This run uses the IHP SG13G2 PDK with a modified .lib file. The gates' delay, capacitance and power values were changed, so the results differ from those of the original IHP SG13G2. The other PDK files (.lef, .gds, wire RC) are unchanged.

<file path="src/rtl/mem_stage_if.sv">
// Data-memory bus between the MEM stage (master) and data memory (slave):
// a single outstanding req/ack access with byte enables and lane-replicated write data.
interface mem_stage_if;
  logic        dmem_req;
  logic        dmem_we;
  logic [31:0] dmem_addr;
  logic [3:0]  dmem_be;
  logic [31:0] dmem_wdata;
  logic        dmem_ack;
  logic [31:0] dmem_rdata;

  modport master (
    output dmem_req, dmem_we, dmem_addr, dmem_be, dmem_wdata,
    input  dmem_ack, dmem_rdata
  );

  modport slave (
    input  dmem_req, dmem_we, dmem_addr, dmem_be, dmem_wdata,
    output dmem_ack, dmem_rdata
  );
endinterface

</file>
<file path="src/rtl/mem_stage.sv">
// MEM pipeline stage: sub-word loads/stores over a req/ack bus, FREEZE stall, timeout abort.
// Optional misalignment trap enabled by defining MEM_ALIGN_CHECK_EN.
module mem_stage #(
    parameter int TIMEOUT_CYC = 1023,
    parameter int CNT_W       = 10
) (
    input  logic              CLK,
    input  logic              RESET,
    input  logic [31:0]       aluResult1_PR,
    input  logic [31:0]       readDataB1_PR,
    input  logic [31:0]       Instr1_PR,
    input  logic [4:0]        writeRegister1_PR,
    input  logic              MemRead1_PR,
    input  logic              MemWrite1_PR,
    input  logic              MemtoReg1_PR,
    input  logic              do_writeback1_PR,
    mem_stage_if.master       dmem,
    output logic              FREEZE,
    output logic [31:0]       Data1_MEM,
    output logic [4:0]        writeRegister1_MEM,
    output logic              do_writeback1_MEM,
    output logic [31:0]       Data1_WB,
    output logic [4:0]        writeRegister1_WB,
    output logic              do_writeback1_WB,
    output logic              bus_err,
    output logic              align_err
);
    localparam logic [5:0] OP_LB  = 6'h20, OP_LH  = 6'h21, OP_LW  = 6'h23;
    localparam logic [5:0] OP_LBU = 6'h24, OP_LHU = 6'h25;
    localparam logic [5:0] OP_SB  = 6'h28, OP_SH  = 6'h29, OP_SW  = 6'h2B;
    localparam logic [CNT_W-1:0] CNT_LAST = CNT_W'(TIMEOUT_CYC - 1);

    typedef enum logic [1:0] {IDLE, BUSY, ABORT} state_t;

    state_t           state;
    logic [CNT_W-1:0] cnt;
    logic [5:0]       opc;
    logic [1:0]       lo;
    logic             is_byte, is_half, mem_op, misalign, issue, ack_v;
    logic             unused_instr;

    function automatic logic [3:0] be_f(input logic b_acc, input logic h_acc, input logic [1:0] a);
        if (b_acc)      return 4'b0001 << a;
        else if (h_acc) return a[1] ? 4'b1100 : 4'b0011;
        else            return 4'b1111;
    endfunction

    function automatic logic [31:0] wdata_f(input logic b_acc, input logic h_acc, input logic [31:0] d);
        if (b_acc)      return {4{d[7:0]}};
        else if (h_acc) return {2{d[15:0]}};
        else            return d;
    endfunction

    function automatic logic [31:0] load_f(input logic [31:0] rd, input logic [5:0] op, input logic [1:0] a);
        logic        [7:0]  b;
        logic        [15:0] h;
        logic signed [7:0]  b_s;
        logic signed [15:0] h_s;
        logic signed [31:0] ext;
        case (a)
            2'd0:    b = rd[7:0];
            2'd1:    b = rd[15:8];
            2'd2:    b = rd[23:16];
            default: b = rd[31:24];
        endcase
        h   = a[1] ? rd[31:16] : rd[15:0];
        b_s = b;
        h_s = h;
        case (op)
            OP_LB:   ext = b_s;
            OP_LH:   ext = h_s;
            OP_LBU:  ext = {24'h0, b};
            OP_LHU:  ext = {16'h0, h};
            default: ext = rd;
        endcase
        return ext;
    endfunction

    assign opc          = Instr1_PR[31:26];
    assign lo           = aluResult1_PR[1:0];
    assign unused_instr = ^Instr1_PR[25:0];
    assign is_byte      = (opc == OP_LB) | (opc == OP_LBU) | (opc == OP_SB);
    assign is_half      = (opc == OP_LH) | (opc == OP_LHU) | (opc == OP_SH);
    assign mem_op       = MemRead1_PR | MemWrite1_PR;

`ifdef MEM_ALIGN_CHECK_EN
    logic is_word_chk;
    assign is_word_chk = (opc == OP_LW) | (opc == OP_SW);
    assign misalign    = mem_op & ((is_half & lo[0]) | (is_word_chk & (lo != 2'b00)));
`else
    assign misalign    = 1'b0;
    assign align_err   = 1'b0;
`endif

    // Request is gated by RESET so it drops the instant reset asserts, even mid-access.
    assign issue  = RESET & mem_op & ~misalign & (state != ABORT);
    assign ack_v  = dmem.dmem_ack & issue;
    assign FREEZE = issue & ~dmem.dmem_ack;

    assign dmem.dmem_req   = issue;
    assign dmem.dmem_we    = MemWrite1_PR;
    assign dmem.dmem_addr  = {aluResult1_PR[31:2], 2'b00};
    assign dmem.dmem_be    = be_f(is_byte, is_half, lo);
    assign dmem.dmem_wdata = wdata_f(is_byte, is_half, readDataB1_PR);

    assign Data1_MEM          = MemtoReg1_PR ? load_f(dmem.dmem_rdata, opc, lo) : aluResult1_PR;
    assign writeRegister1_MEM = writeRegister1_PR;
    assign do_writeback1_MEM  = do_writeback1_PR & (~MemRead1_PR | ack_v);

    always_ff @(posedge CLK or negedge RESET) begin
        if (!RESET) begin
            state             <= IDLE;
            cnt               <= '0;
            bus_err           <= 1'b0;
            Data1_WB          <= '0;
            writeRegister1_WB <= '0;
            do_writeback1_WB  <= 1'b0;
`ifdef MEM_ALIGN_CHECK_EN
            align_err         <= 1'b0;
`endif
        end else begin
            case (state)
                IDLE: if (issue & ~dmem.dmem_ack) begin
                    state <= BUSY;
                    cnt   <= '0;
                end
                BUSY: if (ack_v) begin
                    state <= IDLE;
                    cnt   <= '0;
                end else if (cnt == CNT_LAST) begin
                    state   <= ABORT;
                    bus_err <= 1'b1;
                end else begin
                    cnt <= cnt + 1'b1;
                end
                ABORT: begin
                    state <= IDLE;
                    cnt   <= '0;
                end
                default: state <= IDLE;
            endcase

            // MEM/WB: retire when not frozen; an abort or alignment trap retires without writeback.
            if (!FREEZE) begin
                Data1_WB          <= Data1_MEM;
                writeRegister1_WB <= writeRegister1_MEM;
                do_writeback1_WB  <= do_writeback1_MEM & (state != ABORT) & ~misalign;
            end else begin
                do_writeback1_WB  <= 1'b0;
            end
`ifdef MEM_ALIGN_CHECK_EN
            align_err <= misalign;
`endif
        end
    end
endmodule

</file>
<file path="src/flat_wrapper.sv">
// flat-port wrapper written by rule: the top's interface ports become plain ports
module mem_stage_flat 
#(
    parameter int TIMEOUT_CYC = 1023,
    parameter int CNT_W       = 10
)
  (CLK, RESET, aluResult1_PR, readDataB1_PR, Instr1_PR, writeRegister1_PR, MemRead1_PR, MemWrite1_PR, MemtoReg1_PR, do_writeback1_PR, FREEZE, Data1_MEM, writeRegister1_MEM, do_writeback1_MEM, Data1_WB, writeRegister1_WB, do_writeback1_WB, bus_err, align_err, dmem_dmem_req, dmem_dmem_we, dmem_dmem_addr, dmem_dmem_be, dmem_dmem_wdata, dmem_dmem_ack, dmem_dmem_rdata);
  mem_stage_if dmem_i ();
  input  logic CLK;
  input  logic RESET;
  input  logic [31:0] aluResult1_PR;
  input  logic [31:0] readDataB1_PR;
  input  logic [31:0] Instr1_PR;
  input  logic [4:0] writeRegister1_PR;
  input  logic MemRead1_PR;
  input  logic MemWrite1_PR;
  input  logic MemtoReg1_PR;
  input  logic do_writeback1_PR;
  output logic FREEZE;
  output logic [31:0] Data1_MEM;
  output logic [4:0] writeRegister1_MEM;
  output logic do_writeback1_MEM;
  output logic [31:0] Data1_WB;
  output logic [4:0] writeRegister1_WB;
  output logic do_writeback1_WB;
  output logic bus_err;
  output logic align_err;
  output wire logic [$bits(dmem_i.dmem_req)-1:0] dmem_dmem_req;
  output wire logic [$bits(dmem_i.dmem_we)-1:0] dmem_dmem_we;
  output wire logic [$bits(dmem_i.dmem_addr)-1:0] dmem_dmem_addr;
  output wire logic [$bits(dmem_i.dmem_be)-1:0] dmem_dmem_be;
  output wire logic [$bits(dmem_i.dmem_wdata)-1:0] dmem_dmem_wdata;
  input wire logic [$bits(dmem_i.dmem_ack)-1:0] dmem_dmem_ack;
  input wire logic [$bits(dmem_i.dmem_rdata)-1:0] dmem_dmem_rdata;
  assign dmem_dmem_req = dmem_i.dmem_req;
  assign dmem_dmem_we = dmem_i.dmem_we;
  assign dmem_dmem_addr = dmem_i.dmem_addr;
  assign dmem_dmem_be = dmem_i.dmem_be;
  assign dmem_dmem_wdata = dmem_i.dmem_wdata;
  assign dmem_i.dmem_ack = dmem_dmem_ack;
  assign dmem_i.dmem_rdata = dmem_dmem_rdata;
  mem_stage #(.TIMEOUT_CYC(TIMEOUT_CYC), .CNT_W(CNT_W)) u_core (.CLK(CLK), .RESET(RESET), .aluResult1_PR(aluResult1_PR), .readDataB1_PR(readDataB1_PR), .Instr1_PR(Instr1_PR), .writeRegister1_PR(writeRegister1_PR), .MemRead1_PR(MemRead1_PR), .MemWrite1_PR(MemWrite1_PR), .MemtoReg1_PR(MemtoReg1_PR), .do_writeback1_PR(do_writeback1_PR), .dmem(dmem_i), .FREEZE(FREEZE), .Data1_MEM(Data1_MEM), .writeRegister1_MEM(writeRegister1_MEM), .do_writeback1_MEM(do_writeback1_MEM), .Data1_WB(Data1_WB), .writeRegister1_WB(writeRegister1_WB), .do_writeback1_WB(do_writeback1_WB), .bus_err(bus_err), .align_err(align_err));
endmodule
</file>
<file path="config.mk">
export PLATFORM = ihp-sg13g2
export DESIGN_NAME = mem_stage_flat
export DESIGN_NICKNAME = d
export VERILOG_FILES = /design/src/rtl/mem_stage_if.sv /design/src/rtl/mem_stage.sv /design/src/flat_wrapper.sv
export SDC_FILE = /design/constraint.sdc
export NUM_CORES = 1
export LEC_CHECK = 0
export ABC_AREA = 0
export BUFFER_PORTS_ARGS = -buffer_cell sg13g2_buf_2
export CAP_MARGIN = 20
export CORE_ASPECT_RATIO = 1.5
export CORE_MARGIN = 20
export CORE_UTILIZATION = 46
export DETAILED_ROUTE_END_ITERATION = 8
export LIB_FILES = /design/modified/sg13g2_stdcell_typ_1p20V_25C.lib
export PLACE_DENSITY = 0.81
export SLEW_MARGIN = 20
export SYNTH_ARGS = -nofsm -noshare
export SYNTH_HDL_FRONTEND = slang
export SYNTH_SLANG_ARGS = --single-unit
</file>
<file path="constraint.sdc">
create_clock -name CLK -period 1.6 [get_ports CLK]
set_clock_uncertainty 0.05 [all_clocks]
set_input_delay 0.4 -clock CLK [delete_from_list [all_inputs] [get_ports CLK]]
set_output_delay 0.4 -clock CLK [all_outputs]
set_load 0.02 [all_outputs]
</file>
<file path="ihp-sg13g2_excerpts/config.mk">
# Some lines of ihp-sg13g2/config.mk
# The design's config.mk overrides what is set with ?=.
export DONT_USE_CELLS += \
sg13g2_lgcp_1 \
sg13g2_sighold \
sg13g2_slgcp_1 \
sg13g2_dfrbp_2
export IO_PLACER_V ?= Metal2
export IO_PLACER_H ?= Metal3
export MIN_ROUTING_LAYER    ?= Metal2
export MAX_ROUTING_LAYER    ?= Metal5
</file>
<file path="ihp-sg13g2_excerpts/tech.lef">
# Some lines of ihp-sg13g2/lef/sg13g2_tech.lef
LAYER Metal1
  TYPE ROUTING ;
  DIRECTION HORIZONTAL ;
  PITCH 0.42 ;
  WIDTH 0.16 ;
END Metal1
LAYER Metal2
  TYPE ROUTING ;
  DIRECTION VERTICAL ;
  PITCH 0.48 ;
  WIDTH 0.20 ;
END Metal2
LAYER Metal3
  TYPE ROUTING ;
  DIRECTION HORIZONTAL ;
  PITCH 0.42 ;
  WIDTH 0.20 ;
END Metal3
LAYER Metal4
  TYPE ROUTING ;
  DIRECTION VERTICAL ;
  PITCH 0.48 ;
  WIDTH 0.20 ;
END Metal4
LAYER Metal5
  TYPE ROUTING ;
  DIRECTION HORIZONTAL ;
  PITCH 0.42 ;
  WIDTH 0.20 ;
END Metal5
# Some lines of ihp-sg13g2/lef/sg13g2_stdcell.lef
SITE CoreSite
  CLASS CORE ;
  SIZE 0.48 BY 3.78 ;
END CoreSite
</file>
<file path="ihp-sg13g2_excerpts/setRC.tcl">
# Some lines of ihp-sg13g2/setRC.tcl
# kohm/um and pF/um, for estimates until the routed wires are extracted.
set_layer_rc -layer Metal2 -resistance 2.53519E-03 -capacitance 1.69121E-04
set_layer_rc -layer Metal3 -resistance 1.54329E-03 -capacitance 1.82832E-04
set_layer_rc -layer Metal4 -resistance 6.31424E-04 -capacitance 1.66454E-04
set_layer_rc -layer Metal5 -resistance 6.84051E-04 -capacitance 8.57431E-05
set_wire_rc -signal -resistance 2.07259E-03 -capacitance 1.73072E-04
set_wire_rc -clock -resistance 2.48603E-03 -capacitance 1.44812E-04
</file>
<file path="ihp-sg13g2_excerpts/modified/cells.lib">
/* modified .lib: these are not the original PDK's values */
/* An excerpt, not the whole library; the values are the modified ones that the flow read. Cells:
   for some kinds of gate, the type with the most total area after synthesis of run 1. Some cells of
   the worst setup path after layout of run 1 are included. Some of that path's arcs have their
   delay table, with only the index points near the path's slews and loads. Where several tables fit
   an arc's edges, the slowest sets its delay; tables that set no delay on this path are left out.
   Further tables are examples, with their first few index points only. Other cells, attributes and
   tables are omitted. */
/* /design/modified/sg13g2_stdcell_typ_1p20V_25C.lib (modified) */
library (sg13g2_stdcell_typ_1p20V_25C) {
  delay_model : table_lookup;
  capacitive_load_unit (1,pf);
  leakage_power_unit : "1pW";
  time_unit : "1ns";
  voltage_unit : "1V";
  nom_voltage : 1.2;
  power_lut_template (POWER_7x7ds1) {
    variable_1 : input_transition_time;
    variable_2 : total_output_net_capacitance;
  }
  lu_table_template (TIMING_DELAY_7x7ds1) {
    variable_1 : input_net_transition;
    variable_2 : total_output_net_capacitance;
  }
  power_lut_template (passive_POWER_7x1ds1) {
    variable_1 : input_transition_time;
  }
  cell (sg13g2_a21oi_1) {
    area : 9.072;
    cell_leakage_power : 104.174;
    pin (Y) {
      direction : "output";
      function : "!((A1*A2)+B1)";
    }
    pin (A1) {
      direction : "input";
      capacitance : 0.00283308;
    }
    pin (A2) {
      direction : "input";
      capacitance : 0.00286652;
    }
    pin (B1) {
      direction : "input";
      capacitance : 0.00270559;
    }
  }
  cell (sg13g2_a22oi_1) {
    area : 10.8486;
    pin (Y) {
      direction : "output";
      function : "!((A1*A2)+(B1*B2))";
      timing () {
        related_pin : "B1";
        timing_sense : negative_unate;
        timing_type : combinational;
        when : "(A1 * !A2)";
        cell_fall (TIMING_DELAY_7x7ds1) {
          index_1 ("0.0966, 0.174, 0.3294");
          index_2 ("0.001, 0.0234, 0.039");
          values ( \
            "0.0605187, 0.157891, 0.218028", \
            "0.0750971, 0.187261, 0.250205", \
            "0.0948163, 0.235388, 0.306087" \
          );
        }
      }
    }
    pin (A1) {
      direction : "input";
      capacitance : 0.00291739;
    }
    pin (A2) {
      direction : "input";
      capacitance : 0.00290995;
    }
    pin (B1) {
      direction : "input";
      capacitance : 0.0028556;
    }
    pin (B2) {
      direction : "input";
      capacitance : 0.00283447;
    }
  }
  cell (sg13g2_and2_1) {
    area : 9.072;
    cell_leakage_power : 99.0792;
    pin (X) {
      direction : "output";
      function : "(A*B)";
      timing () {
        related_pin : "A";
        timing_sense : positive_unate;
        timing_type : combinational;
        cell_rise (TIMING_DELAY_7x7ds1) {
          index_1 ("0.0186, 0.0966, 0.174");
          index_2 ("0.001, 0.0234");
          values ( \
            "0.0716013, 0.145889", \
            "0.106366, 0.181705", \
            "0.12918, 0.205411" \
          );
        }
      }
    }
    pin (A) {
      direction : "input";
      capacitance : 0.00221203;
    }
    pin (B) {
      direction : "input";
      capacitance : 0.00220642;
    }
  }
  cell (sg13g2_buf_1) {
    area : 7.2576;
    cell_leakage_power : 80.5314;
    pin (X) {
      direction : "output";
      function : "A";
      internal_power () {
        related_pin : "A";
        rise_power (POWER_7x7ds1) {
          index_1 ("0.0186, 0.0966, 0.174");
          index_2 ("0.001, 0.0234, 0.039");
          values ( \
            "0.00485726, 0.00520576, 0.00519681", \
            "0.00462659, 0.00491224, 0.00497752", \
            "0.00465888, 0.00486843, 0.00487576" \
          );
        }
      }
    }
    pin (A) {
      direction : "input";
      capacitance : 0.00221812;
    }
  }
  cell (sg13g2_buf_2) {
    area : 9.072;
    pin (X) {
      direction : "output";
      function : "A";
      timing () {
        related_pin : "A";
        timing_sense : positive_unate;
        timing_type : combinational;
        cell_rise (TIMING_DELAY_7x7ds1) {
          index_1 ("0.0186, 0.0966");
          index_2 ("0.001, 0.0468");
          values ( \
            "0.0605538, 0.136298", \
            "0.100989, 0.177901" \
          );
        }
      }
    }
    pin (A) {
      direction : "input";
      capacitance : 0.00256687;
    }
  }
  cell (sg13g2_dfrbpq_1) {
    area : 48.9888;
    cell_leakage_power : 423.728;
    pin (Q) {
      direction : "output";
      function : "IQ";
      timing () {
        related_pin : "CLK";
        timing_sense : non_unate;
        timing_type : rising_edge;
        cell_rise (TIMING_DELAY_7x7ds1) {
          index_1 ("0.0186, 0.0966");
          index_2 ("0.001, 0.0234, 0.039");
          values ( \
            "0.167254, 0.237065, 0.283413", \
            "0.207455, 0.277881, 0.324353" \
          );
        }
      }
    }
    pin (CLK) {
      direction : "input";
      capacitance : 0.00268659;
      internal_power () {
        rise_power (passive_POWER_7x1ds1) {
          index_1 ("0.0186, 0.0966");
          values ( \
            "0.010384, 0.0100209" \
          );
        }
      }
    }
    pin (D) {
      direction : "input";
      capacitance : 0.00137703;
    }
    pin (RESET_B) {
      direction : "input";
      capacitance : 0.00493406;
    }
    ff (IQ,IQN) {
      clear : "RESET_B'";
      clocked_on : "CLK";
      next_state : "D";
    }
  }
  cell (sg13g2_inv_1) {
    area : 5.4432;
    cell_leakage_power : 34.6518;
    pin (Y) {
      direction : "output";
      function : "!(A)";
      timing () {
        related_pin : "A";
        timing_sense : negative_unate;
        timing_type : combinational;
        cell_rise (TIMING_DELAY_7x7ds1) {
          index_1 ("0.0186, 0.0966, 0.174");
          index_2 ("0.001, 0.0234, 0.039");
          values ( \
            "0.0207703, 0.0857459, 0.129418", \
            "0.0402317, 0.128653, 0.174065", \
            "0.0499539, 0.16264, 0.213349" \
          );
        }
      }
    }
    pin (A) {
      direction : "input";
      capacitance : 0.00324022;
    }
  }
  cell (sg13g2_mux2_1) {
    area : 18.144;
    cell_leakage_power : 140.413;
    pin (X) {
      direction : "output";
      function : "(!S*A0)+(S*A1)";
      timing () {
        related_pin : "A0";
        timing_sense : positive_unate;
        timing_type : combinational;
        cell_rise (TIMING_DELAY_7x7ds1) {
          index_1 ("0.0186, 0.0966");
          index_2 ("0.001, 0.0234");
          values ( \
            "0.0567666, 0.107509", \
            "0.0822841, 0.133266" \
          );
        }
      }
      internal_power () {
        related_pin : "S";
        rise_power (POWER_7x7ds1) {
          index_1 ("0.0186, 0.0966, 0.174");
          index_2 ("0.001, 0.0234");
          values ( \
            "0.00553683, 0.005769", \
            "0.00548111, 0.00570151", \
            "0.00546208, 0.00563929" \
          );
        }
      }
    }
    pin (A0) {
      direction : "input";
      capacitance : 0.00239127;
    }
    pin (A1) {
      direction : "input";
      capacitance : 0.00248076;
    }
    pin (S) {
      direction : "input";
      capacitance : 0.00434327;
    }
  }
  cell (sg13g2_nand2_2) {
    area : 10.8864;
    pin (Y) {
      direction : "output";
      function : "!(A*B)";
      timing () {
        related_pin : "B";
        timing_sense : negative_unate;
        timing_type : combinational;
        cell_fall (TIMING_DELAY_7x7ds1) {
          index_1 ("0.0186, 0.0966, 0.174");
          index_2 ("0.001, 0.0468");
          values ( \
            "0.0264964, 0.105216", \
            "0.0453108, 0.134421", \
            "0.0558738, 0.159345" \
          );
        }
      }
    }
    pin (A) {
      direction : "input";
      capacitance : 0.00480879;
    }
    pin (B) {
      direction : "input";
      capacitance : 0.00491329;
    }
  }
  cell (sg13g2_nand3_1) {
    area : 9.072;
    cell_leakage_power : 67.1323;
    pin (Y) {
      direction : "output";
      function : "!(A*B*C)";
    }
    pin (A) {
      direction : "input";
      capacitance : 0.0024766;
    }
    pin (B) {
      direction : "input";
      capacitance : 0.00258816;
    }
    pin (C) {
      direction : "input";
      capacitance : 0.00256209;
    }
  }
  cell (sg13g2_nor2_1) {
    area : 7.2576;
    cell_leakage_power : 65.5096;
    pin (Y) {
      direction : "output";
      function : "!(A+B)";
    }
    pin (A) {
      direction : "input";
      capacitance : 0.00301027;
    }
    pin (B) {
      direction : "input";
      capacitance : 0.00288987;
    }
  }
  cell (sg13g2_nor2b_2) {
    area : 12.7008;
    pin (Y) {
      direction : "output";
      function : "!(A+!B_N)";
      timing () {
        related_pin : "B_N";
        timing_sense : positive_unate;
        timing_type : combinational;
        cell_rise (TIMING_DELAY_7x7ds1) {
          index_1 ("0.0186, 0.0966, 0.174");
          index_2 ("0.001, 0.0468, 0.078");
          values ( \
            "0.0518478, 0.141228, 0.200495", \
            "0.0769454, 0.166404, 0.225859", \
            "0.0936078, 0.18359, 0.243021" \
          );
        }
      }
    }
    pin (A) {
      direction : "input";
      capacitance : 0.00561493;
    }
    pin (B_N) {
      direction : "input";
      capacitance : 0.00265367;
    }
  }
  cell (sg13g2_o21ai_1) {
    area : 9.072;
    cell_leakage_power : 136.771;
    pin (Y) {
      direction : "output";
      function : "!((A1+A2)*B1)";
      timing () {
        related_pin : "A1";
        timing_sense : negative_unate;
        timing_type : combinational;
        cell_rise (TIMING_DELAY_7x7ds1) {
          index_1 ("0.0186, 0.0966");
          index_2 ("0.001, 0.0234");
          values ( \
            "0.0521364, 0.174429", \
            "0.0743717, 0.199705" \
          );
        }
      }
    }
    pin (A1) {
      direction : "input";
      capacitance : 0.003911;
    }
    pin (A2) {
      direction : "input";
      capacitance : 0.0038751;
    }
    pin (B1) {
      direction : "input";
      capacitance : 0.00372317;
    }
  }
  cell (sg13g2_or4_1) {
    area : 14.5152;
    cell_leakage_power : 94.3228;
    pin (X) {
      direction : "output";
      function : "(A+B+C+D)";
      timing () {
        related_pin : "A";
        timing_sense : positive_unate;
        timing_type : combinational;
        cell_rise (TIMING_DELAY_7x7ds1) {
          index_1 ("0.0186, 0.0966, 0.174");
          index_2 ("0.001, 0.0234");
          values ( \
            "0.064848, 0.131703", \
            "0.106205, 0.172913", \
            "0.134783, 0.202677" \
          );
        }
      }
    }
    pin (A) {
      direction : "input";
      capacitance : 0.00212204;
    }
    pin (B) {
      direction : "input";
      capacitance : 0.00204766;
    }
    pin (C) {
      direction : "input";
      capacitance : 0.0020208;
    }
    pin (D) {
      direction : "input";
      capacitance : 0.00195348;
    }
  }
  cell (sg13g2_tielo) {
    area : 7.2576;
    cell_leakage_power : 35.2873;
    pin (L_LO) {
      direction : "output";
      function : "0";
    }
  }
  cell (sg13g2_xor2_1) {
    area : 14.5152;
    cell_leakage_power : 197.754;
    pin (X) {
      direction : "output";
      function : "(A^B)";
      timing () {
        related_pin : "A";
        timing_sense : non_unate;
        timing_type : combinational;
        cell_rise (TIMING_DELAY_7x7ds1) {
          index_1 ("0.0186, 0.0966");
          index_2 ("0.001, 0.0234");
          values ( \
            "0.0546154, 0.17732", \
            "0.0812258, 0.208103" \
          );
        }
      }
    }
    pin (A) {
      direction : "input";
      capacitance : 0.00608999;
    }
    pin (B) {
      direction : "input";
      capacitance : 0.00544375;
    }
  }
}
</file>
The following results are with the modified .lib, not the original.
; ---- Word-level counts from Yosys, hierarchy flattened
; Cells that the tools add are included.
; W data, S select, Z words.
[totals]
mem_count = 0
mem_bits_ro = 0
inputBits = 140
output_inout_bits = 149
mem_bits_rw = 0
register_bits = 51
wordCells = 62
latch_bits = 0
[op_classes]
n_lt_le_gt_ge = 0
muxes = 18
eq_ne = 15
n_mul = 0
shift = 1
div = 0
add_sub_neg = 1
bitwise_logic = 15
reduce_logical = 6
[op_table]
columns = operator, count
row1 = $pmux W32 S4, 1
row2 = $mux W32, 3
row3 = $eq A6 B6 Y1 const B, 6
row4 = $mux W10, 3
row5 = $pmux W10 S3, 1
row6 = $pmux W8 S3, 1
row7 = $mux W16, 1
row8 = $mux W4, 3
row9 = $add A10 B1 Y10 const B, 1
row10 = $eq A10 B10 Y1 const B, 1
row11 = $and A1 B1 Y1, 6
row12 = $mux W2, 3
row13 = $or A1 B1 Y1, 6
row14 = $reduce_and A3 Y1, 2
row15 = $eq A2 B1 Y1 const B, 2
row16 = $eq A2 B2 Y1 const B, 2
row17 = $logic_not A2 Y1, 2
row18 = $pmux W2 S2, 1
row19 = $shl A1 B2 Y4 const A, 1
row20 = $ne A3 B1 Y1 const B, 1
row21 = $ne A3 B2 Y1 const B, 1
row22 = $not A1 Y1, 3
row23 = $reduce_bool A3 Y1, 1
row24 = $ne A2 B1 Y1 const B, 1
row25 = 3 further kinds, 3

; ---- Longest topological paths before layout
; Gate-level depths: netlist of run 1.
[logic_depth]
word_depth = 8
mapped_depth = 9
depth_no_buf = 6

; ---- Worst setup path before layout of run 1
; Ideal clock, no wire load.
[synth_timing]
kind = input-to-output
from = input port Instr1_PR[31]
to = output port Data1_MEM[1]
setup_slack_ns = 0.039
stages = 8
t_arrival_ns = 1.111
path_cell_list = nor2b_2 -> buf_8 -> and2_2 -> buf_8 -> buf_16 -> mux2_1 -> a22oi_1 -> nand2b_1
[synth_between]
elab_chain_len = 3
elab_cells_between_ends = 6
cone_classes = eq/ne: 4 / mux: 2
[synth_lines]
columns = element, line
row1 = "start, declared", flat_wrapper.sv:13  ; input logic [31:0] Instr1_PR;
row2 = $eq A6 B6 Y1, mem_stage.sv:69  ; case (op)
row3 = $pmux W32 S4 *, mem_stage.sv:69
row4 = $mux W32 *, mem_stage.sv:106  ; assign Data1_MEM = MemtoReg1_PR ? load_f(dmem.dmem_rdata, opc, lo) : aluResult1_PR;
row5 = "end, declared", flat_wrapper.sv:20  ; output logic [31:0] Data1_MEM;
; Mark *: on every way between the ends. The rest lies on a longest branch, timed or not.

; ---- Worst setup path in the final report of run 1
[layout_timing]
from = input port Instr1_PR[31]
to = output port Data1_MEM[3]
; The elaborated chain is that of the path after synthesis.

; ---- The excerpt's cells in the synthesized netlist of run 1
[synth_cells_by_type]
columns = lib_cell, count, total_area_um2
row1 = dfrbpq_1, 51, 2498.4
row2 = mux2_1, 47, 852.8
row3 = buf_1, 54, 391.9
row4 = nand3_1, 42, 381.0
row5 = o21ai_1, 33, 299.4
row6 = a21oi_1, 29, 263.1
row7 = nor2_1, 34, 246.8
row8 = a22oi_1, 15, 162.7
row9 = inv_1, 27, 147.0
row10 = and2_1, 16, 145.2
row11 = buf_2, 9, 81.6
row12 = or4_1, 3, 43.5
row13 = xor2_1, 3, 43.5
row14 = nor2b_2, 1, 12.7
row15 = nand2_2, 1, 10.9
row16 = tielo, 1, 7.3
row17 = other types (22), 162, 1925.1
row18 = all cells, 528, 7512.9

; ---- Slew, load and delay along the final worst setup path of run 1
; Extracted parasitics: loads include the wires, and delays are computed at the effective capacitance, not at the whole load.
[layout_path_start]
kind = input-to-output
port_arrival_ns = 0.4000
[layout_path_arcs]
columns = lib_cell, pins, edge_in_out, wire_delay_in_ns, input_slew_ns, load_pF, cell_delay_ns, t_out_ns
row1 = buf_16, A to X, rise to rise, 0.0004, 0.0009, 0.0031, 0.0517, 0.4521
row2 = nor2b_2, B_N to Y, rise to rise, 0.0000, 0.0152, 0.0255, 0.0982, 0.5503
row3 = buf_2, A to X, rise to rise, 0.0006, 0.0788, 0.0085, 0.1043, 0.6552
row4 = nand2_2, B to Y, rise to fall, 0.0001, 0.0336, 0.0281, 0.0775, 0.7328
row5 = buf_8, A to X, fall to fall, 0.0003, 0.0786, 0.0541, 0.1192, 0.8522
row6 = a221oi_1, A1 to Y, fall to rise, 0.0007, 0.0389, 0.0087, 0.1705, 1.0234
row7 = a22oi_1, B1 to Y, rise to fall, 0.0001, 0.1596, 0.0097, 0.1148, 1.1384
row8 = buf_2, A to X, fall to fall, 0.0001, 0.0857, 0.0272, 0.1380, 1.2764
[layout_capture]
t_arrival_ns = 1.2770
required_ns = 1.1500
setup_slack_ns = -0.1270

The following results are with the modified .lib, not the original.
==> impl_metrics.env, run 1 <==
export IMPL_grt_pass1_wl_um=36400
export IMPL_clock_latency_ns=0.19
export IMPL_n_antenna_cell=0
export IMPL_maxCapViolCount=0
export IMPL_endpoint="Data1_MEM[3]"
export IMPL_finalNonFillerCells=856
export IMPL_crit_path_start="Instr1_PR[31]"
export IMPL_drt_drc_violations_left=0
export IMPL_dp_cells=819
export IMPL_dieWidth_um=144
export IMPL_utilization=0.713
export IMPL_vias_per_cell=6.09
export IMPL_fmax_mhz=579
export IMPL_syn_area_mm2=0.00751
export IMPL_hold_viol=0
export IMPL_critical_path_max_fanout=8
export IMPL_clkSlewWorstSetupHoldPaths_ns=0.03
export IMPL_crit_type="in2out"
export IMPL_cts_tree="done"
export IMPL_ys_warn_count=1
export IMPL_wl_per_cell_um=31.3
export IMPL_reg2regPathDepth=5
export IMPL_synthCells=528
export IMPL_drv_fanout=0
export IMPL_clock_root_buffer="buf_8"
export IMPL_drive_gt1_frac=0.395
export IMPL_timing_rr_start="u_core.state[1]"
export IMPL_status="finished, violations left"
export IMPL_whs_path_depth=2
export IMPL_drt_wl_total_um=26800
export IMPL_r2r_setup_slack_ns=0.37
export IMPL_worstSetupStartpointType="input port"
export IMPL_areaGrowthSynthToFinish_pct=49.4
export IMPL_coreArea_mm2=0.0157
export IMPL_via_count=5213
export IMPL_final_antenna_net_count=0
export IMPL_cts_sinks=51
export IMPL_die_h_um=197
export IMPL_period_needed_ns=1.73
export IMPL_start_util=0.477
export IMPL_cts_hold_buffers=0
export IMPL_antenna_found_initial=0
export IMPL_dr_first_iter_drc_count=491
export IMPL_cp_arrival_ns=1.28
export IMPL_nNetsFinal=993
export IMPL_synth_seq_cells=51
export IMPL_relSlewSlack=0.896
export IMPL_grt_pass1_vias=4874
export IMPL_port_buffers=259
export IMPL_gp_congestion=0.659
export IMPL_nWellTaps=0
export IMPL_finalSetupTns_ns=-3.10
export IMPL_synth_distinct_cells=38
export IMPL_power_density_mw_per_mm2=328
export IMPL_avgSynthCellArea_um2=14.2
export IMPL_clock_path_buffers=2
export IMPL_worst_pin_slew_ns=0.260
export IMPL_drtPass1Iterations=5
export IMPL_nFillCells=739
export IMPL_grt_ovfl_total=0
export IMPL_min_period_over_period=1.08
export IMPL_reg2reg_to="u_core.Data1_WB[15]"
export IMPL_dp_hpwl_um=21300
export IMPL_rsz0062_at_grt="true"
export IMPL_h_tree_depth=3
export IMPL_setup_viol=58
export IMPL_rows=40
export IMPL_min_delay_path_class="reg2reg"
export IMPL_p_leak_nw=263
export IMPL_cts_buffers=9
export IMPL_drv_slew=0
export IMPL_die_area_mm2=0.0284
export IMPL_layout_setup_ws_ns=-0.127
export IMPL_cp_end_kind="output pin"
export IMPL_boundaryPins=289
export IMPL_cp_required_ns=1.15
export IMPL_violations="negative setup slack"
export IMPL_synth_flop_cell="dfrbpq_1"
export IMPL_peakVddDrop_mv=4.95
export IMPL_synth_seq_area_share=0.333
export IMPL_grt_max_degree=9
export IMPL_grt_util_all_layers=0.116
==> layout by cell type, fill, tap and decap left out, types with 12 or more instances in the layout <==
master    instances
mux2_1           47
buf_1           107
dfrbpq_1         51
buf_8            56
buf_2           238
o21ai_1          33
a21oi_1          20
nor3_1           12
nand3_1          42
and2_1           16
inv_1            27
nor2_2           13
nand4_1          16
nand2_1          51
nor2_1           23
a22oi_1          15
==> synthesized netlist by cell type, types with 5 or more instances <==
cell type / n / area share
and2_1: 16 / 0.019
nor3_1: 12 / 0.014
buf_4: 7 / 0.014
nand3_1: 42 / 0.051
nand2b_1: 9 / 0.011
mux2_1: 47 / 0.11
buf_8: 14 / 0.044
nor2_1: 34 / 0.033
nand3b_1: 5 / 0.0085
a22oi_1: 15 / 0.022
o21ai_1: 33 / 0.040
nand4_1: 16 / 0.023
dfrbpq_1: 51 / 0.33
and4_1: 9 / 0.017
nand2_1: 52 / 0.050
buf_1: 54 / 0.052
a21oi_1: 29 / 0.035
nor2b_1: 11 / 0.013
inv_1: 27 / 0.020
buf_2: 9 / 0.011
==> registers in the layout (all words and copies together), names as in the netlist <==
name                      cells
u_core.Data1_WB              32
u_core.state                  2
u_core.writeRegister1_WB      5
u_core.bus_err                1
u_core.do_writeback1_WB       1
u_core.cnt                   10
==> worst max-delay path, stage by stage <==
cell and delay, ns:
buf_16 0.05, nor2b_2 0.10, buf_2 0.10, nand2_2 0.08, buf_8 0.12, a221oi_1 0.17
a22oi_1 0.11, buf_2 0.14
==> through the flow <==
stage	total power [mW]	hold slack (ns)	setup slack, ns	instance area, µm²
global placement	2.78	0.217	-0.0914	9890
global route	3.82	0.255	-0.183	11200
floorplan	2.39	0.218	0.0393	7530
finish	3.68	0.239	-0.127	11200
CTS	3.59	0.238	-0.0542	10500
detailed placement	2.82	0.229	-0.117	9890
==> how the worst min path moves through the flow <==
stage	start	endpoint
after floorplan	u_core.cnt[8]	u_core.cnt[8]
after global placement	u_core.Data1_WB[8]	u_core.Data1_WB[8]
after detailed placement	u_core.Data1_WB[9]	u_core.Data1_WB[9]
after CTS	u_core.Data1_WB[9]	u_core.Data1_WB[9]
after global routing	u_core.Data1_WB[9]	u_core.Data1_WB[9]
final	u_core.Data1_WB[9]	u_core.Data1_WB[9]
==> where the power goes <==
group	switching, mW	internal [mW]
clock network	0.322	0.402
logic	0.625	0.460
registers	0.0795	1.79
==> area by class of cell <==
class	instances	area, µm²	area share
clock buffer	14	258	0.0230
sequential	51	2500	0.223
timing repair buffer	399	4390	0.391
multi-input combinational	361	3900	0.348
inverter	28	158	0.0141
tie	3	21.8	0.00194
==> logic make-up after synthesis <==
group                     share of synthesized area
DFF                                           0.333
muxes                                         0.119
AOI/OAI and AO/OA                             0.108
and+or+nand+nor                               0.275
other                                      0.000966
xor gates and xnor gates                    0.00580
buffers and inverters                         0.160
==> metal layers <==
metal   global-route usage  wire length [µm]
Metal3               0.166             10800
Metal4             0.00587              1820
Metal5                   0                 0
Metal2               0.311             14200
==> repair_timing <==
action	in CTS	in global routing
gates resized for setup	32	56
pin swaps	19	22
setup endpoints to repair	59	55
setup buffers	7	17
No activity file was read; power rests on OpenSTA's default activity.
==> run 2, diff against run 1 <==
==> constraint.sdc (replaced) <==
create_clock -name CLK -period 1.6 [get_ports CLK]
set_clock_uncertainty 0.05 [all_clocks]
set_input_delay 0.16 -clock CLK [delete_from_list [all_inputs] [get_ports CLK]]
set_output_delay 0.16 -clock CLK [all_outputs]
set_load 0.02 [all_outputs]
The following results are with the modified .lib, not the original.
==> run 2 against run 1 <==
The flow now finishes without violations. Critical path depth unchanged. Hold slack worse by 0.16 ns. Wire length down 12%. Fmax up 23%. Combinational power down 18%. Clock-buffer cell count unchanged. Total power down 5.6%. Global-route usage down 0.72 points. Critical path type unchanged. Critical endpoint is now Data1_MEM[27]. Largest cell class is now multi-input combinational cells. Highest routed layer unchanged.
==> impl_metrics.env, run 2 (same netlist as run 1, synthesis figures left out) <==
export IMPL_status="finished clean"
export IMPL_cp_required_ns=1.39
export IMPL_rows=40
export IMPL_cts_setup_buffers=0
export IMPL_dp_slack_ns=0.214
export IMPL_worst_pin_slew_ns=0.263
export IMPL_via_count=4615
export IMPL_drv_fanout=0
export IMPL_period_needed_ns=1.40
export IMPL_p_int_mw=2.52
export IMPL_critical_path_max_fanout=8
export IMPL_areaGrowthSynthToFinish_pct=26.6
export IMPL_layout_commonest_cell="buf_2"
export IMPL_dp_hpwl_um=20700
export IMPL_nWellTaps=0
export IMPL_p_comb_frac=0.255
export IMPL_dp_cells=759
export IMPL_rsz0062_at_grt="false"
export IMPL_start_util=0.477
export IMPL_drv_slew=0
export IMPL_grt_util_all_layers=0.109
export IMPL_timing_rr_start="u_core.state[1]"
export IMPL_power_density_mw_per_mm2=365
export IMPL_finalPower_mw=3.47
export IMPL_crit_type="in2out"
export IMPL_finalSetupTns_ns=0
export IMPL_final_antenna_net_count=0
export IMPL_power_switching_uw=955
export IMPL_layout_setup_ws_ns=0.198
export IMPL_drive_gt1_frac=0.369
export IMPL_die_area_mm2=0.0284
export IMPL_grt_pass1_wl_um=33900
export IMPL_nFillCells=892
export IMPL_hold_viol=0
export IMPL_cts_buffers=9
export IMPL_utilization=0.604
export IMPL_clock_root_buffer="buf_8"
export IMPL_finalNonFillerCells=773
export IMPL_p_leak_nw=290
export IMPL_power_frac_clock=0.206
export IMPL_endpoint="Data1_MEM[27]"
export IMPL_seqPwrFrac=0.539
export IMPL_drt_drc_violations_left=0
export IMPL_cts_sinks=51
export IMPL_wl_per_cell_um=30.6
export IMPL_top_usage_layer="Metal2"
export IMPL_cts_tree="done"
export IMPL_top_register="u_core.Data1_WB"
export IMPL_grt_metal3_usage=0.165
export IMPL_final_cell_mix="265 x buf_2, 56 x buf_1, 52 x nand2_1, 51 x dfrbpq_1, 47 x mux2_1"
export IMPL_crit_family="buffers and inverters"
export IMPL_crit_path_start="Instr1_PR[31]"
export IMPL_vias_per_cell=5.97
export IMPL_clock_path_buffers=2
export IMPL_crit_chain="buf_2, nor2b_2, buf_1, nand3b_1, or4_1, buf_1, nand3_1, buf_2"
export IMPL_maxCapViolCount=0
export IMPL_nNetsFinal=910
export IMPL_switching_share=0.275
export IMPL_grt_max_degree=9
export IMPL_port_buffers=259
export IMPL_grt_pass1_vias=4468
export IMPL_min_delay_path_class="in2reg"
export IMPL_peakVddDrop_mv=3.86
export IMPL_crit_cells=8
export IMPL_dr_first_iter_drc_count=248
export IMPL_largest_reg_flops=32
export IMPL_gp_congestion=0.655
export IMPL_n_antenna_cell=0
export IMPL_die_h_um=197
export IMPL_h_tree_depth=3
export IMPL_antenna_found_initial=0
export IMPL_reg2reg_to="u_core.Data1_WB[14]"
export IMPL_relSlewSlack=0.895
export IMPL_drtPass1Iterations=5
export IMPL_grtUsagemetal4=0.00131
export IMPL_clock_latency_ns=0.19
export IMPL_cts_resized=0
export IMPL_worstSetupStartpointType="input port"
export IMPL_slowest_stage="or4_1"
export IMPL_setup_viol=0
export IMPL_clkSlewWorstSetupHoldPaths_ns=0.03
export IMPL_reg2regPathDepth=6
export IMPL_cts_hold_buffers=0
export IMPL_path_buf_inv=4
export IMPL_boundaryPins=289
export IMPL_grt_metal2_usage=0.284
export IMPL_max_stage_delay_ns=0.26
export IMPL_drt_wl_total_um=23700
export IMPL_min_period_over_period=0.876
export IMPL_cp_arrival_ns=1.19
export IMPL_fmax_mhz=713
export IMPL_coreArea_mm2=0.0157
export IMPL_top_regs="u_core.Data1_WB: 32 flops, u_core.cnt: 10 flops, u_core.writeRegister1_WB: 5 flops"
export IMPL_dieWidth_um=144
export IMPL_cp_end_kind="output pin"
export IMPL_r2r_setup_slack_ns=0.35
export IMPL_grt_ovfl_total=0
run 2: cell types whose count changed in the layout (fill, tap and decap cells not counted), sizes merged:
cell  previous run  this run
buf            413       330
run 2: metal layers:
metal   vias to the layer above  wire, µm
Metal2                     2128     12100
Metal1                     2297         -
Metal5                        -         0
Metal4                        0      1200
Metal3                      190     10300
run 2: layout make-up:
type | count | area (µm²) | area share
Sequential cell | 51 | 2500 | 0.263
Timing Repair Buffer | 316 | 2770 | 0.291
Multi-Input combinational cell | 361 | 3810 | 0.400
Inverter | 28 | 158 | 0.0166
Tie cell | 3 | 21.8 | 0.00229
Clock buffer | 14 | 258 | 0.0271
run 2: worst min path at each step:
| stage | cells after the start | from | to |
|---|---|---|---|
| floorplan | 2 | do_writeback1_PR | u_core.do_writeback1_WB |
| global placement | 2 | u_core.Data1_WB[8] | u_core.Data1_WB[8] |
| detailed placement | 2 | u_core.Data1_WB[12] | u_core.Data1_WB[12] |
| CTS | 3 | do_writeback1_PR | u_core.do_writeback1_WB |
| global route | 3 | do_writeback1_PR | u_core.do_writeback1_WB |
| finish | 3 | do_writeback1_PR | u_core.do_writeback1_WB |
run 2: worst reg2reg max path, stage delays in order, from the launching register on:
cell,delay [ns]
dfrbpq_1,0.27
a21oi_2,0.09
nand2_1,0.07
buf_1,0.20
buf_1,0.28
nand2b_1,0.09
o21ai_1,0.07
run 2: through the flow:
stage | instance area, µm² | hold slack, ns
after global routing | 9510 | 0.0628
final | 9510 | 0.0793
after global placement | 9250 | 0.219
after floorplan | 7530 | 0.183
after CTS | 9510 | 0.0671
after detailed placement | 9250 | 0.221
run 2: power by group through the flow:
stage | Sequential, mW | Clock [mW] | Combinational, mW
CTS | 1.87 | 0.729 | 0.886
global route | 1.88 | 0.775 | 0.962
global placement | 1.88 | 0 | 0.858
detailed placement | 1.88 | 0 | 0.881
floorplan | 1.92 | 0 | 0.468
finish | 1.87 | 0.717 | 0.886
==> run 3, diff against run 2 <==
--- a/config.mk
+++ b/config.mk
@@ -6,14 +6,14 @@
 export NUM_CORES = 1
 export LEC_CHECK = 0
 export ABC_AREA = 0
-export BUFFER_PORTS_ARGS = -buffer_cell sg13g2_buf_2
 export CAP_MARGIN = 20
 export CORE_ASPECT_RATIO = 1.5
 export CORE_MARGIN = 20
-export CORE_UTILIZATION = 46
+export CORE_UTILIZATION = 55
 export DETAILED_ROUTE_END_ITERATION = 8
+export DONT_BUFFER_PORTS = 1
 export LIB_FILES = /design/modified/sg13g2_stdcell_typ_1p20V_25C.lib
-export PLACE_DENSITY = 0.81
+export PLACE_DENSITY = 0.71
 export SLEW_MARGIN = 20
 export SYNTH_ARGS = -nofsm -noshare
 export SYNTH_HDL_FRONTEND = slang
==> constraint.sdc (replaced) <==
create_clock -name CLK -period 1.5 [get_ports CLK]
set_clock_uncertainty 0.05 [all_clocks]
set_input_delay 0.15 -clock CLK [delete_from_list [all_inputs] [get_ports CLK]]
set_output_delay 0.15 -clock CLK [all_outputs]
set_load 0.02 [all_outputs]
The following results are with the modified .lib, not the original.
==> run 3 against run 2 <==
Core utilization is 5.0 points lower. Sequential power is 11% higher. Highest routed layer is now Metal5. Via count is 20% lower. Clock-buffer cell count stayed put. Sequential share of layout area is 7.7 points higher. Register-to-register slack worse by 0.08 ns. Global-route usage hardly changed. Sequential cell count stayed put. Non-clock buffer count is 258 lower. Clock power is 8.2% higher. Critical path depth stayed put. Final cell count is 33% lower.
==> impl_metrics.env, run 3 (same netlist as run 1, synthesis figures left out) <==
export IMPL_min_delay_path_class="in2async"
export IMPL_crit_type="in2out"
export IMPL_cp_arrival_ns=1.11
export IMPL_drt_wl_total_um=19700
export IMPL_grt_pass1_vias=3640
export IMPL_relSlewSlack=0.894
export IMPL_largest_reg_flops=32
export IMPL_vias_per_cell=7.20
export IMPL_layout_commonest_cell="nand2_1"
export IMPL_final_antenna_net_count=0
export IMPL_areaGrowthSynthToFinish_pct=-2.03
export IMPL_cts_sinks=51
export IMPL_power_density_mw_per_mm2=459
export IMPL_drv_fanout=0
export IMPL_slowest_stage="buf_1"
export IMPL_top_register="u_core.Data1_WB"
export IMPL_cts_resized=0
export IMPL_peakVddDrop_mv=7.78
export IMPL_h_tree_depth=3
export IMPL_drv_slew=0
export IMPL_wl_per_cell_um=38.2
export IMPL_cp_end_kind="output pin"
export IMPL_worstSetupStartpointType="input port"
export IMPL_timing_rr_start="u_core.state[0]"
export IMPL_cp_required_ns=1.30
export IMPL_rows=37
export IMPL_crit_chain="nor2b_2, buf_1, and2_2, buf_1, buf_1, o21ai_1, nand3_1, o21ai_1"
export IMPL_cts_buffers=9
export IMPL_nNetsFinal=652
export IMPL_final_cell_mix="52 x nand2_1, 51 x dfrbpq_1, 47 x mux2_1, 42 x nand3_1, 34 x nor2_1"
export IMPL_gp_congestion=0.643
export IMPL_finalSetupTns_ns=0
export IMPL_grt_pass1_wl_um=28600
export IMPL_dp_hpwl_um=16400
export IMPL_via_count=3709
export IMPL_clock_latency_ns=0.19
export IMPL_drtPass1Iterations=4
export IMPL_max_stage_delay_ns=0.17
export IMPL_antenna_found_initial=0
export IMPL_period_needed_ns=1.31
export IMPL_critical_path_max_fanout=8
export IMPL_clock_root_buffer="buf_8"
export IMPL_dr_first_iter_drc_count=271
export IMPL_top_regs="u_core.Data1_WB: 32 flops, u_core.cnt: 10 flops, u_core.writeRegister1_WB: 5 flops"
export IMPL_r2r_setup_slack_ns=0.27
export IMPL_reg2reg_to="u_core.Data1_WB[2]"
export IMPL_nWellTaps=0
export IMPL_min_period_over_period=0.873
export IMPL_maxCapViolCount=0
export IMPL_status="finished clean"
export IMPL_grt_ovfl_total=0
export IMPL_drive_gt1_frac=0.0893
export IMPL_coreArea_mm2=0.0133
export IMPL_fmax_mhz=764
export IMPL_die_h_um=183
export IMPL_drt_drc_violations_left=0
export IMPL_utilization=0.554
export IMPL_port_buffers=0
export IMPL_n_antenna_cell=0
export IMPL_reg2regPathDepth=7
export IMPL_worst_pin_slew_ns=0.265
export IMPL_nFillCells=754
export IMPL_boundaryPins=289
export IMPL_start_util=0.565
export IMPL_crit_family="buffers and inverters"
export IMPL_grt_util_all_layers=0.109
export IMPL_dieWidth_um=135
export IMPL_hold_viol=0
export IMPL_rsz0062_at_grt="false"
export IMPL_setup_viol=0
export IMPL_clkSlewWorstSetupHoldPaths_ns=0.03
export IMPL_grt_max_degree=55
export IMPL_path_buf_inv=3
export IMPL_p_leak_nw=263
export IMPL_cp_common_cell="buf_1"
export IMPL_clock_path_buffers=2
export IMPL_cts_tree="done"
export IMPL_die_area_mm2=0.0248
[run 3: per-layer routing]
layer	up-vias	GRT usage	wire, µm
Metal5	-	0	12
Metal4	6	0.00337	898
Metal2	1768	0.289	10500
Metal3	154	0.157	8260
Metal1	1781	-	-
[run 3: per-stage QoR]
step	hold slack (ns)	cell area (µm²)	total power, mW	setup slack (ns)	instances
after floorplan	0.173	7530	2.55	0.416	530
after global placement	0.189	7010	2.59	0.237	495
after detailed placement	0.191	7010	2.61	0.206	495
after CTS	0.0141	7360	3.40	0.158	515
after global routing	0.00539	7360	3.53	0.0785	515
final	0.0121	7360	3.38	0.191	515
[run 3: timing repair]
item / in CTS / in global routing
setup buffers: 0 / 0
endpoints found under the hold margin: 6 / 0
hold buffers: 6 / 0
[run 3: final cells by class]
type / count / area, µm² / share of cell area
clock buffer: 14 / 258 / 0.0350
inverter: 28 / 158 / 0.0214
multi-input combinational: 361 / 3810 / 0.517
sequential: 51 / 2500 / 0.339
tie: 3 / 21.8 / 0.00296
timing repair buffer: 58 / 617 / 0.0838
[run 3: how the worst max path moves through the flow]
| stage | from | end | cells past startpoint |
|---|---|---|---|
| after CTS | u_core.state[1] | FREEZE | 4 |
| final | Instr1_PR[31] | Data1_MEM[6] | 8 |
| after floorplan | Instr1_PR[31] | u_core.Data1_WB[15] | 8 |
| after global placement | RESET | u_core.Data1_WB[16] | 5 |
| after detailed placement | RESET | u_core.Data1_WB[6] | 7 |
| after global routing | u_core.state[0] | FREEZE | 5 |
[run 3: where the power goes]
group | total [mW] | internal [mW] | switching [mW]
sequential | 2.08 | 1.92 | 0.164
clock | 0.776 | 0.429 | 0.347
combinational | 0.522 | 0.192 | 0.330
total | 3.38 | 2.54 | 0.842
